==> src/rtl/vga_fb_arbiter.sv <==
// vga_fb_arbiter: shares one single-port framebuffer RAM between VGA scan-out and a host writer,
// with double-buffered banks swapped at vsync start and a 2-cycle pixel pipeline.
module vga_fb_arbiter #(
    parameter int FB_W = 160,
    parameter int FB_H = 120,
    parameter int AW   = 15
) (
    input  logic          clk,
    input  logic          reset,
    input  logic [9:0]    x,
    input  logic [9:0]    y,
    input  logic          videoon,
    input  logic          hsync_in,
    input  logic          vsync_in,
    input  logic          wr_valid,
    input  logic [AW-1:0] wr_addr,
    input  logic [7:0]    wr_data,
    output logic          wr_ready,
    output logic          wr_err,
    input  logic          swap_req,
    output logic          swap_ack,
    output logic          front_bank,
    output logic          ram_en,
    output logic          ram_we,
    output logic [AW:0]   ram_addr,
    output logic [7:0]    ram_wdata,
    input  logic [7:0]    ram_rdata,
    output logic [11:0]   rgb,
    output logic          hsync_out,
    output logic          vsync_out
);
    typedef enum logic {IDLE, PENDING} state_t;
    state_t state_q, state_d;
    logic slot, wr_fire, wr_ok, vs_fall, swap_now;
    logic [AW-1:0] disp_addr;
    logic slot1_q, von1_q, hs1_q, hs2_q, vs1_q, vs2_q, front_q, ack_q, err_q;
    logic [7:0] pix_q, pix;
    logic [11:0] rgb_q, rgb_d;

    assign slot      = videoon && x[1:0] == 2'd0;
    assign disp_addr = AW'(32'(y[9:2]) * FB_W + 32'(x[9:2]));
    assign wr_ok     = 32'(wr_addr) < FB_W * FB_H;
    assign wr_ready  = !slot;
    assign wr_fire   = wr_valid && !slot;
    // display owns every 4th active cycle; writes use the back bank as seen this cycle
    assign ram_en    = slot || (wr_fire && wr_ok);
    assign ram_we    = !slot && wr_fire && wr_ok;
    assign ram_addr  = slot ? {front_q, disp_addr} : {~front_q, wr_addr};
    assign ram_wdata = wr_data;
    assign vs_fall   = vs1_q && !vsync_in;
    assign swap_now  = state_q == PENDING && vs_fall;

    always_comb begin
        state_d = (state_q == IDLE) ? (swap_req ? PENDING : IDLE) : (vs_fall ? IDLE : PENDING);
        pix     = slot1_q ? ram_rdata : pix_q;
        rgb_d   = von1_q ? {pix[7:5], pix[7], pix[4:2], pix[4], pix[1:0], pix[1:0]} : 12'd0;
    end

    always_ff @(posedge clk or posedge reset) begin
        if (reset) begin
            state_q <= IDLE;
            front_q <= 1'b0;
            ack_q   <= 1'b0;
            err_q   <= 1'b0;
            slot1_q <= 1'b0;
            von1_q  <= 1'b0;
            pix_q   <= 8'd0;
            rgb_q   <= 12'd0;
            hs1_q   <= 1'b1;
            hs2_q   <= 1'b1;
            vs1_q   <= 1'b1;
            vs2_q   <= 1'b1;
        end else begin
            state_q <= state_d;
            front_q <= front_q ^ swap_now;
            ack_q   <= swap_now;
            err_q   <= wr_fire && !wr_ok;
            slot1_q <= slot;
            von1_q  <= videoon;
            pix_q   <= pix;
            rgb_q   <= rgb_d;
            hs1_q   <= hsync_in;
            hs2_q   <= hs1_q;
            vs1_q   <= vsync_in;
            vs2_q   <= vs1_q;
        end
    end

    assign front_bank = front_q;
    assign swap_ack   = ack_q;
    assign wr_err     = err_q;
    assign rgb        = rgb_q;
    assign hsync_out  = hs2_q;
    assign vsync_out  = vs2_q;
endmodule
==> config.mk <==
export PLATFORM = ihp-sg13g2
export DESIGN_NAME = vga_fb_arbiter
export DESIGN_NICKNAME = d
export VERILOG_FILES = /design/src/rtl/vga_fb_arbiter.sv
export SDC_FILE = /design/constraint.sdc
export NUM_CORES = 1
export LEC_CHECK = 0
export BUFFER_PORTS_ARGS = -buffer_cell sg13g2_buf_2
export CELL_PAD_IN_SITES_DETAIL_PLACEMENT = 1
export CELL_PAD_IN_SITES_GLOBAL_PLACEMENT = 1
export CORE_MARGIN = 35
export CORE_UTILIZATION = 39
export DETAILED_ROUTE_END_ITERATION = 16
export PLACE_DENSITY_LB_ADDON = 0.1
export SYNTH_ARGS = -nofsm -noshare
export SYNTH_HDL_FRONTEND = slang
export SYNTH_SLANG_ARGS = --single-unit
==> constraint.sdc <==
create_clock -name clk -period 4.2 [get_ports clk]
set_input_delay 0.84 -clock clk [delete_from_list [all_inputs] [get_ports clk]]
set_output_delay 0.84 -clock clk [all_outputs]
set_load 0.005 [all_outputs]
==> results of run 1 <==
power breakdown:
part           switching, uW  internal, uW
logic                   68.6          72.2
clock network           47.6          45.3
registers               8.35           371
total                    125           489
critical path: cells and delay by family:
family                    cells  cell delay, ns
buffers and inverters         4            0.55
AOI/OAI and AO/OA             4            0.56
xor gates and xnor gates      1            0.14
and+or+nand+nor               2            0.40
per-layer routing:
metal / routed length, um / track usage (%) / vias up / share of wire [%]
Metal5: 0 / 0 / - / 0
Metal4: 73 / 0 / 0 / 0.79
Metal3: 3610 / 6.14 / 17 / 39
Metal2: 5530 / 11.8 / 827 / 60
Metal1: - / - / 1004 / -
cell usage in the layout, fill, tap and decap left out:
master | synthesis | routed
and3_1 | 2 | 2
nand2_1 | 27 | 27
a21oi_1 | 12 | 12
mux2_1 | 14 | 14
o21ai_1 | 29 | 29
nand3_1 | 4 | 4
nor2_1 | 14 | 14
and2_1 | 11 | 11
nand4_1 | 2 | 2
or3_1 | 3 | 3
xnor2_1 | 13 | 13
nor3_1 | 6 | 6
dfrbpq_1 | 26 | 26
buf_1 | 16 | 20
nor4_1 | 2 | 2
xor2_1 | 6 | 6
or2_1 | 2 | 2
a21o_1 | 6 | 6
nor2b_1 | 2 | 2
buf_4 | 2 | 5
a22oi_1 | 5 | 5
nor3_2 | 1 | 1
nand2b_1 | 8 | 8
buf_2 | 4 | 83
inv_1 | 17 | 19
nor2b_2 | 1 | 1
a221oi_1 | 5 | 5
nand3b_1 | 1 | 1
area by class of cell:
cell class,instances,share of cell area (%)
Inverter,17,2.20
Clock inverter,2,0.259
Multi-Input combinational cell,176,44.1
Sequential cell,26,30.3
Clock buffer,5,1.73
Timing Repair Buffer,103,21.4
cell usage after synthesis, drive strengths merged:
master	instances	area share, %
nor4	2	0.61
and2	11	2.8
nand3b	1	0.36
o21ai	29	7.4
nand2	27	5.5
a22oi	5	1.5
a21oi	12	3.1
dfrbpq	26	36
nand2b	8	2.0
or2	2	0.51
a221oi	5	2.0
mux2	14	7.1
inv	17	2.6
buf	27	9.6
xnor2	13	5.3
a21o	6	2.1
or3	3	1.1
nand4	2	0.61
nor3	7	2.0
and3	2	0.71
nand3	4	1.0
xor2	6	2.4
nor2	14	2.9
nor2b	3	0.87
metrics by stage:
| step | total power [uW] | utilization (%) | hold slack (ns) | cell area [um^2] |
|---|---|---|---|---|
| after floorplan | 471 | - | 0.184 | 3560 |
| after global placement | 526 | 47.7 | 0.188 | 4120 |
| after CTS | 622 | 48.7 | 0.199 | 4200 |
| final | 614 | 48.7 | 0.198 | 4200 |
| after global routing | 643 | 48.7 | 0.208 | 4200 |
| after detailed placement | 528 | 47.7 | 0.186 | 4120 |
path summary, 6_finish.rpt:
check,startpoint,to,slack (ns),cells past startpoint
worst max register to register,slot1_q,rgb[10],3.47,2
worst min-delay path,hs1_q,hsync_out,0.20,0
worst max-delay path,y[3],ram_addr[13],0.86,11
max in group asynchronous,reset,pix_q[7],2.93,3
worst min register to register,hs1_q,hsync_out,0.20,0
min in group asynchronous,reset,rgb[5],1.00,2
cell families after synthesis:
family | synth area share (%)
AOI/OAI and AO/OA | 16.2
xor gates and xnor gates | 7.75
muxes | 7.14
and+or+nand+nor | 20.9
buffers and inverters | 12.2
DFF | 35.8
==> results.md, run 1 <==
* Antenna viol nets, final at 0
* WL per Instance at about 28 um
* Worst Path Max Fanout at 8
* Final setup fails at 0
* Power density over the cells at 146 nW/um^2
* Yosys cell types at 30
* Yosys reg bits at 26
* Initial Util at about two fifths
* Overflow after GRT at 0
* CP max stage cell: nand4_1
* Multi-input logic area at between 1500 and 2000 um^2
* Arr. time, crit path at 2.50 ns
* H-tree depth at 2
* Initial drt markers at approximately 90
* # clock sinks at 26
* Antenna cells at 0
* Register area at roughly 1300 um^2
* Max cap viols at 0
* Gr usage total at roughly 4.3%
* CTS tree: done
* Syn nets at 304
* Ports at slightly above 100
* Die W at 166 um
* Required time worst endpoint at around 3.4 ns
* Total CTS buffers at 5
* Die area at around 27000 um^2
* Ratio of cells with drive above 1 in the final layout at between 20% and 30%
* Final GP Congestion at approximately 0.54
* Root Buffer: buf_4
* Remaining DRCs at 0
* Clock transition at the registers of the reported paths at approximately 0.04 ns
* Status: complete, no violations
* Vias in the first global route at between 1500 and 2000
* Syn-to-layout area delta at 17.9%
* Total wire length at roughly 9200 um
* Leak at 0.263 uW
* Synthesized cell area at about 3600 um^2
* Fillers at around 650
* Fin nets at slightly below 400
* Final hold vios at 0
* Post-CTS Hold Fix Bufs at 0
* Number of port buffers at 83
* Worst Setup Start Kind: input port
* CTS-repair resized insts at 0
* Post-route setup slack at between 0.8 and 0.9 ns
* Worst stage delay on the critical path at between 0.2 and 0.3 ns
* Setup crit end kind: primary output
* Slew @ Worst Pin at approximately 0.31 ns
* Total core area at 8620 um^2
* Post CTS Setup Buffer Count at 0
* Antenna violations before repair at 0
* Rel. slew slack at 87.5%
* Pin count of the biggest net entering global routing at 9
* Post-synthesis sequential area ratio at a little over a third
* Fmax at between 200 and 300 MHz
* Non-filler cells, final at between 300 and 400
* Final period util at 79.5%
* Worst-case vdd ir drop at around 2500 uV
* CTS Buffer Depth at 2
* TNS Setup at 0 ns
* Pre-CTS setup slack at 0.873 ns
* Final Max Tran Viols at 0
* First-pass GRT wire length at between 10000 and 15000 um
* Clk_skew at 0.00154 ns
* Die height at between 150 and 200 um
* CP Class: in -> out
* TritonRoute pass-1 iters at 4
* N_taps at 0
* CP Cell Sequence: buf_2, buf_1, buf_1, o21ai_1, a21oi_1, nor3_2, a221oi_1, nand4_1, xnor2_1, o21ai_1, buf_2
* Final HPWL from detailed placement at ~8000 um
* Yosys warning total at 1
* Skew-Pair Late Insertion Delay at 0.19 ns
* Fin crit period at approximately 3.3 ns
* RSZ-0062 raised after global routing: no
* Synth Area per Inst at ~14 um^2
* Row cnt at 24
* Max-fanout violation count at 0
* Worst min-delay path class: reg -> reg
* DR vias at 1848
* Via/cell ratio at between 5 and 6
* Placed cells at between 300 and 400
* Gate Count Post-Synth at 246
Power figures use the tool's default switching activity.
==> inputs of run 2 (changes only) <==
--- a/config.mk
+++ b/config.mk
@@ -5,11 +5,12 @@
 export SDC_FILE = /design/constraint.sdc
 export NUM_CORES = 1
 export LEC_CHECK = 0
+export ABC_AREA = 1
 export BUFFER_PORTS_ARGS = -buffer_cell sg13g2_buf_2
 export CELL_PAD_IN_SITES_DETAIL_PLACEMENT = 1
 export CELL_PAD_IN_SITES_GLOBAL_PLACEMENT = 1
 export CORE_MARGIN = 35
-export CORE_UTILIZATION = 39
+export CORE_UTILIZATION = 30
 export DETAILED_ROUTE_END_ITERATION = 16
 export PLACE_DENSITY_LB_ADDON = 0.1
 export SYNTH_ARGS = -nofsm -noshare
==> constraint.sdc (replaced) <==
create_clock -name clk -period 2.94 [get_ports clk]
set_input_delay 0.588 -clock clk [delete_from_list [all_inputs] [get_ports clk]]
set_output_delay 0.588 -clock clk [all_outputs]
set_load 0.005 [all_outputs]
==> results.md, run 2 <==
* WL per Instance at 27.8 um (-0.74%)
* Setup crit end kind: primary output
* Skew-Pair Late Insertion Delay at 0.19 ns (about the same)
* Worst stage delay on the critical path at 0.18 ns (-0.10 ns)
* Top FF cell, synth: dfrbpq_1
* Max cap viols at 0 (unchanged)
* Clock share of power at 16.4% (+1.2 points)
* Final Max Tran Viols at 0 (unchanged)
* Synth area leader: dfrbpq_1
* Initial drt markers at 44 (-52%)
* Leak at 0.342 uW (+30%)
* Vias in the first global route at 1589 (-14%)
* CTS-repair resized insts at 0 (unchanged)
* CP Class: in -> out
* Most frequent cells in the layout: buf_2, nor2_1, nand2_1
* Post-route setup slack at 0.578 ns (-0.281 ns)
* Worst min-delay path class: reg -> reg
* Placed cells at 280 (-13%)
* Yosys reg bits at 26 (unchanged)
* CP max stage cell: o21ai_1
* Yosys cell types at 22 (-27%)
* H-tree depth at 2 (unchanged)
* Register area at 1270 um^2 (unchanged)
* Top delay family on crit path: simple AND/OR/NAND/NOR gates
* Clock transition at the registers of the reported paths at 0.05 ns (about the same)
* Pin count of the biggest net entering global routing at 9 (unchanged)
* TritonRoute pass-1 iters at 4 (unchanged)
* Antenna viol nets, final at 0 (unchanged)
* Total power draw at 855 uW (+39%)
* TNS Setup at 0 ns (unchanged)
* Arr. time, crit path at 1.77 ns (-0.73 ns)
* Comb power frac at 21.5% (-1.4 points)
* Int Power at 679 uW (+39%)
* Number of port buffers at 83 (unchanged)
* N_taps at 0 (unchanged)
* Syn nets at 261 (-14%)
* Worst Setup Start Kind: input port
* Yosys top cell area share at 43.5% (+7.8 points)
* Ratio of cells with drive above 1 in the final layout at 34.5% (+7.1 points)
* First-pass GRT wire length at 11600 um (-9.8%)
* Switching pwr at 176 uW (+41%)
* Share of power burned in registers at 62.1% (+0.2 points)
* Most common cell in the netlist: nor2_1
* Die height at 169 um (+1.9%)
* Ports at 102 (unchanged)
* Pre-CTS setup slack at 0.535 ns (-0.338 ns)
* Post-CTS Hold Fix Bufs at 0 (unchanged)
* Synth Area per Inst at 14.4 um^2 (-0.44%)
* # clock sinks at 26 (unchanged)
* CTS tree: done
* Max-fanout violation count at 0 (unchanged)
* Synthesized cell area at 2920 um^2 (-18%)
* Required time worst endpoint at 2.35 ns (-1.01 ns)
* Worst-case vdd ir drop at 1300 uV (-49%)
* Total CTS buffers at 5 (unchanged)
* Cells taking the most area after synthesis: dfrbpq_1, nor2_1, xnor2_1
* Fillers at 699 (+7.0%)
* Final setup fails at 0 (unchanged)
* Power density over the cells at 232 nW/um^2 (+59%)
* Remaining DRCs at 0 (unchanged)
* CP Cell Sequence: buf_2, nand2_2, o21ai_1, a21oi_2, nor2_2, nand2_1, nor2_2, nand2b_2, nor2_2, nor2b_1, nand2_1, nand3_1, nand2_1, buf_2
* Gr usage total at 3.81% (-0.52 points)
* Status: complete, no violations
* Worst Path Max Fanout at 4 (-4)
* Initial Util at 31.5% (-9.8 points)
* RSZ-0062 raised after global routing: no
* Sw Share at 20.6% (+0.26 points)
* Fmax at around 420 MHz
* Final period util at 80.3%
* Rel. slew slack at 91.9% (+4.3 points)
* Via/cell ratio at 4.84 (-14%)
* Final hold vios at 0 (unchanged)
* Total core area at 9300 um^2 (+7.8%)
* Yosys warning total at 1 (unchanged)
* Overflow after GRT at 0 (unchanged)
* Syn-to-layout area delta at 25.8%
* Post-synth top cells: nor2_1, nand2_1, dfrbpq_1
* DR vias at 1389 (-25%)
* Total wire length at 7980 um (-13%)
* Multi-input logic area at 1410 um^2 (-24%)
* Slew @ Worst Pin at 0.203 ns (-0.109 ns)
* Antenna cells at 0 (unchanged)
* Die area at 28500 um^2 (+3.9%)
* CTS Buffer Depth at 2 (unchanged)
* Non-filler cells, final at 287 (-13%)
* Gate Count Post-Synth at 203 (-17%)
* Row cnt at 25 (+4.2%)
* Fin nets at 345 (-11%)
* Root Buffer: buf_4
* Post-synthesis sequential area ratio at 43.5% (+7.8 points)
* Die W at 169 um (+1.9%)
* Final HPWL from detailed placement at 7020 um (-13%)
* Critical path buffers and inverters at 2 (-2)
* Final GP Congestion at 0.597 (+11%)
* Post CTS Setup Buffer Count at 0 (unchanged)
* Clk_skew at 0.00202 ns (+0.000484 ns)
* Antenna violations before repair at 0 (unchanged)
* Commonest non-fill, non-tap cell in the layout: buf_2
* Fin crit period at roughly 2.4 ns
## run 2: cell types whose count changed after synthesis, sizes merged, moves of 5 or more
cell	before	now
nor2	14	41
o21ai	29	3
buf	27	16
and2	11	1
mux2	14	5
a21o	6	0
nand2	27	33
a221oi	5	0
a22oi	5	0
## run 2: power by group through the flow
| stage | Combinational, uW | Clock, uW | Sequential [uW] |
|---|---|---|---|
| final | 184 | 140 | 531 |
| after floorplan | 104 | 0 | 536 |
| after detailed placement | 190 | 0 | 537 |
| after global placement | 188 | 0 | 537 |
| after global routing | 208 | 157 | 534 |
| after CTS | 191 | 145 | 532 |
## run 2: cell type report
type	instances	share of cell area, %
clock inverters	2	0.296
multi-input cells	145	38.3
clock buffers	5	1.97
flip-flops and latches	26	34.6
repair buffers	93	22.4
inverters	16	2.37
## run 2: stage by stage
step | util, % | hold WS, ns | area, um^2
final | 39.6 | 0.199 | 3680
after global routing | 39.6 | 0.203 | 3680
after CTS | 39.6 | 0.201 | 3680
after detailed placement | 38.7 | 0.188 | 3600
after global placement | 38.7 | 0.186 | 3600
after floorplan | - | 0.184 | 2920
## run 2: path summary, 6_finish.rpt
check | start | endpoint | slack [ns] | depth (start not counted)
max in group asynchronous | reset | pix_q[4] | 1.69 | 4
hold / removal | hs1_q | hsync_out | 0.20 | 0
min in group asynchronous | reset | pix_q[6] | 0.76 | 2
hold reg to reg | hs1_q | hsync_out | 0.20 | 0
setup / recovery | y[2] | ram_addr[14] | 0.58 | 14
setup reg to reg | slot1_q | rgb[7] | 2.24 | 3
## run 2: metal layers
layer | wire (um) | GRT usage, % | up-vias
Metal1 | - | - | 811
Metal2 | 4110 | 8.60 | 574
Metal3 | 3860 | 6.78 | 4
Metal4 | 5 | 0.0308 | 0
Metal5 | 0 | 0 | -
## run 2: cell families (layout without fill, tap and decap cells)
| family | count (synthesis) | count (layout) | synth area share, % |
|---|---|---|---|
| AOI/OAI and AO/OA | 15 | 15 | 4.84 |
| xor gates and xnor gates | 25 | 25 | 12.4 |
| buffers and inverters | 32 | 116 | 8.25 |
| DFF | 26 | 26 | 43.5 |
| muxes | 5 | 5 | 3.10 |
| and+or+nand+nor | 100 | 100 | 27.9 |
==> inputs of run 3 (changes only) <==
--- a/config.mk
+++ b/config.mk
@@ -10,7 +10,7 @@
 export CELL_PAD_IN_SITES_DETAIL_PLACEMENT = 1
 export CELL_PAD_IN_SITES_GLOBAL_PLACEMENT = 1
 export CORE_MARGIN = 35
-export CORE_UTILIZATION = 30
+export CORE_UTILIZATION = 33
 export DETAILED_ROUTE_END_ITERATION = 16
 export PLACE_DENSITY_LB_ADDON = 0.1
 export SYNTH_ARGS = -nofsm -noshare
==> constraint.sdc (replaced) <==
create_clock -name clk -period 2.44 [get_ports clk]
set_input_delay 0.488 -clock clk [delete_from_list [all_inputs] [get_ports clk]]
set_output_delay 0.488 -clock clk [all_outputs]
set_load 0.005 [all_outputs]
==> results.md, run 3 (synthesis gave the netlist of run 2 again) <==
* Status: complete, no violations
* Sw Share at 20.6% (+0.049 points)
* Comb power frac at 21.6% (about the same)
* Worst Path Max Fanout at 4 (unchanged)
* Int Power at 818 uW (+20%)
* FF-to-FF Start: slot1_q
* Routed wl Metal4 at 6 um (+20%)
* Register area at 1270 um^2 (unchanged)
* Skew-Pair Late Insertion Delay at 0.19 ns (about the same)
* Final setup fails at 0 (unchanged)
* Worst hold slack at 0.196 ns (-0.00335 ns)
* Post CTS Setup Buffer Count at 0 (unchanged)
* Root Buffer: buf_4
* Fin nets at 343 (-0.58%)
* Total wire length at 8030 um (+0.66%)
* Hold Crit Start: hs1_q
* H-tree depth at 2 (unchanged)
* Gr usage total at 4.04% (+0.23 points)
* Die W at 164 um (-2.7%)
* Row cnt at 24 (-4.0%)
* Max-fanout violation count at 0 (unchanged)
* Rel. slew slack at 91.7% (-0.18 points)
* WL Metal2 at 3910 um (-4.9%)
* Share of power burned in registers at 62.2% (about the same)
* Vias in the first global route at 1564 (-1.6%)
* Final period util at 89.0%
* Fillers at 649 (-7.2%)
* Clock transition at the registers of the reported paths at 0.05 ns (about the same)
* Power density over the cells at 281 nW/um^2 (+21%)
* Worst min-delay path class: reg -> reg
* WHS Path Cells at 0 (unchanged)
* Fmax at 461 MHz
* Worst-case vdd ir drop at 2570 uV (+98%)
* Final GP Congestion at 0.594 (-0.47%)
* Final HPWL from detailed placement at 7180 um (+2.2%)
* Max Used Layer: Metal4
* Leak at 0.292 uW (-15%)
* TritonRoute pass-1 iters at 4 (unchanged)
* Multi-input logic area at 1410 um^2 (unchanged)
* Antenna viol nets, final at 0 (unchanged)
* Max cap viols at 0 (unchanged)
* Setup crit end kind: primary output
* Die height at 164 um (-2.7%)
* Antenna violations before repair at 0 (unchanged)
* DR vias at 1421 (+2.3%)
* Initial drt markers at 62 (+41%)
* Initial Util at 34.3% (+2.8 points)
* Most frequent cells in the layout: buf_2, nor2_1, nand2_1
* Antenna cells at 0 (unchanged)
* Overflow after GRT at 0 (unchanged)
* CP Class: in -> out
* Via/cell ratio at 4.99 (+3.0%)
* Worst R2R Path Depth at 3 (unchanged)
* Switching pwr at 212 uW (+21%)
* Worst reg2reg setup slack at 1.75 ns (-0.49 ns)
* Pin count of the biggest net entering global routing at 9 (unchanged)
* CTS-repair resized insts at 0 (unchanged)
* Slew @ Worst Pin at 0.208 ns (+0.00454 ns)
* # clock sinks at 26 (unchanged)
* Required time worst endpoint at 1.95 ns (-0.40 ns)
* Worst Hold End: hsync_out
* Number of port buffers at 83 (unchanged)
* Ratio of cells with drive above 1 in the final layout at 34.7% (+0.24 points)
* TNS Setup at 0 ns (unchanged)
* Fin crit period at between 2 and 2.5 ns
* WL per Instance at 28.2 um (+1.4%)
* Final Max Tran Viols at 0 (unchanged)
* CTS Buffer Depth at 2 (unchanged)
* Final hold vios at 0 (unchanged)
* DR WL Metal3 at 4110 um (+6.6%)
* CTS tree: done
* Crit Reg-Reg Endpoint: rgb[9]
* Ports at 102 (unchanged)
* Die area at 26900 um^2 (-5.4%)
* Worst Setup Start Kind: input port
* Post-CTS Hold Fix Bufs at 0 (unchanged)
* Total CTS buffers at 5 (unchanged)
* Remaining DRCs at 0 (unchanged)
* Clock share of power at 16.2% (-0.2 points)
* N_taps at 0 (unchanged)
* Total core area at 8530 um^2 (-8.2%)
* Syn-to-layout area delta at 25.3%
* RSZ-0062 raised after global routing: no
* Total power draw at 1030 uW (+21%)
* Arr. time, crit path at 1.68 ns (-0.09 ns)
* Commonest non-fill, non-tap cell in the layout: buf_2
* First-pass GRT wire length at 11400 um (-2.3%)
* Clk_skew at 0.00266 ns (+0.000632 ns)
-- run 3: how the worst max path moves through the flow --
stage               slack [ns]           end  cells past startpoint  startpoint
global route              0.12  ram_addr[14]                     14        y[2]
finish                    0.27  ram_addr[14]                     14        y[2]
detailed placement        0.25  ram_addr[14]                     14        y[2]
floorplan                 0.56  ram_addr[14]                     12        y[2]
CTS                       0.24  ram_addr[14]                     14        y[2]
global placement          0.26  ram_addr[14]                     14        y[2]
-- run 3: power groups by stage --
| stage | clock, uW | sequential [uW] | combinational, uW |
|---|---|---|---|
| final | 167 | 641 | 223 |
| after CTS | 176 | 641 | 229 |
| after floorplan | 0 | 646 | 125 |
| after detailed placement | 0 | 648 | 229 |
| after global routing | 190 | 643 | 249 |
| after global placement | 0 | 647 | 225 |
-- run 3: stage by stage --
stage	instance area [um^2]	instances	utilization, %	setup slack [ns]
floorplan	2920	203	-	0.562
detailed placement	3580	278	42.0	0.246
CTS	3670	285	42.9	0.239
global placement	3580	278	42.0	0.260
global route	3670	285	42.9	0.123
finish	3670	285	42.9	0.269
-- run 3: final cells by class --
class,instances,area share [%]
timing repair buffer,91,22.1
sequential,26,34.8
multi-input combinational,145,38.5
clock buffer,5,1.98
inverter,16,2.38
clock inverter,2,0.297
-- run 3: per-layer routing --
layer   up-vias  global-route usage (%)
Metal4        0                       0
Metal2      608                    8.65
Metal5        -                       0
Metal3        4                    7.59
Metal1      809                       -
-- run 3: worst max-delay path, stage by stage --
cell and delay [ns]:
buf_2 0.09, nand2_2 0.06, o21ai_1 0.17, a21oi_2 0.12
nor2_2 0.08, nand2_1 0.08, nor2_2 0.09, nand2b_2 0.08
nor2_2 0.08, nor2b_1 0.11, nand2_1 0.05, nand3_1 0.04
nand2_1 0.05, buf_2 0.09
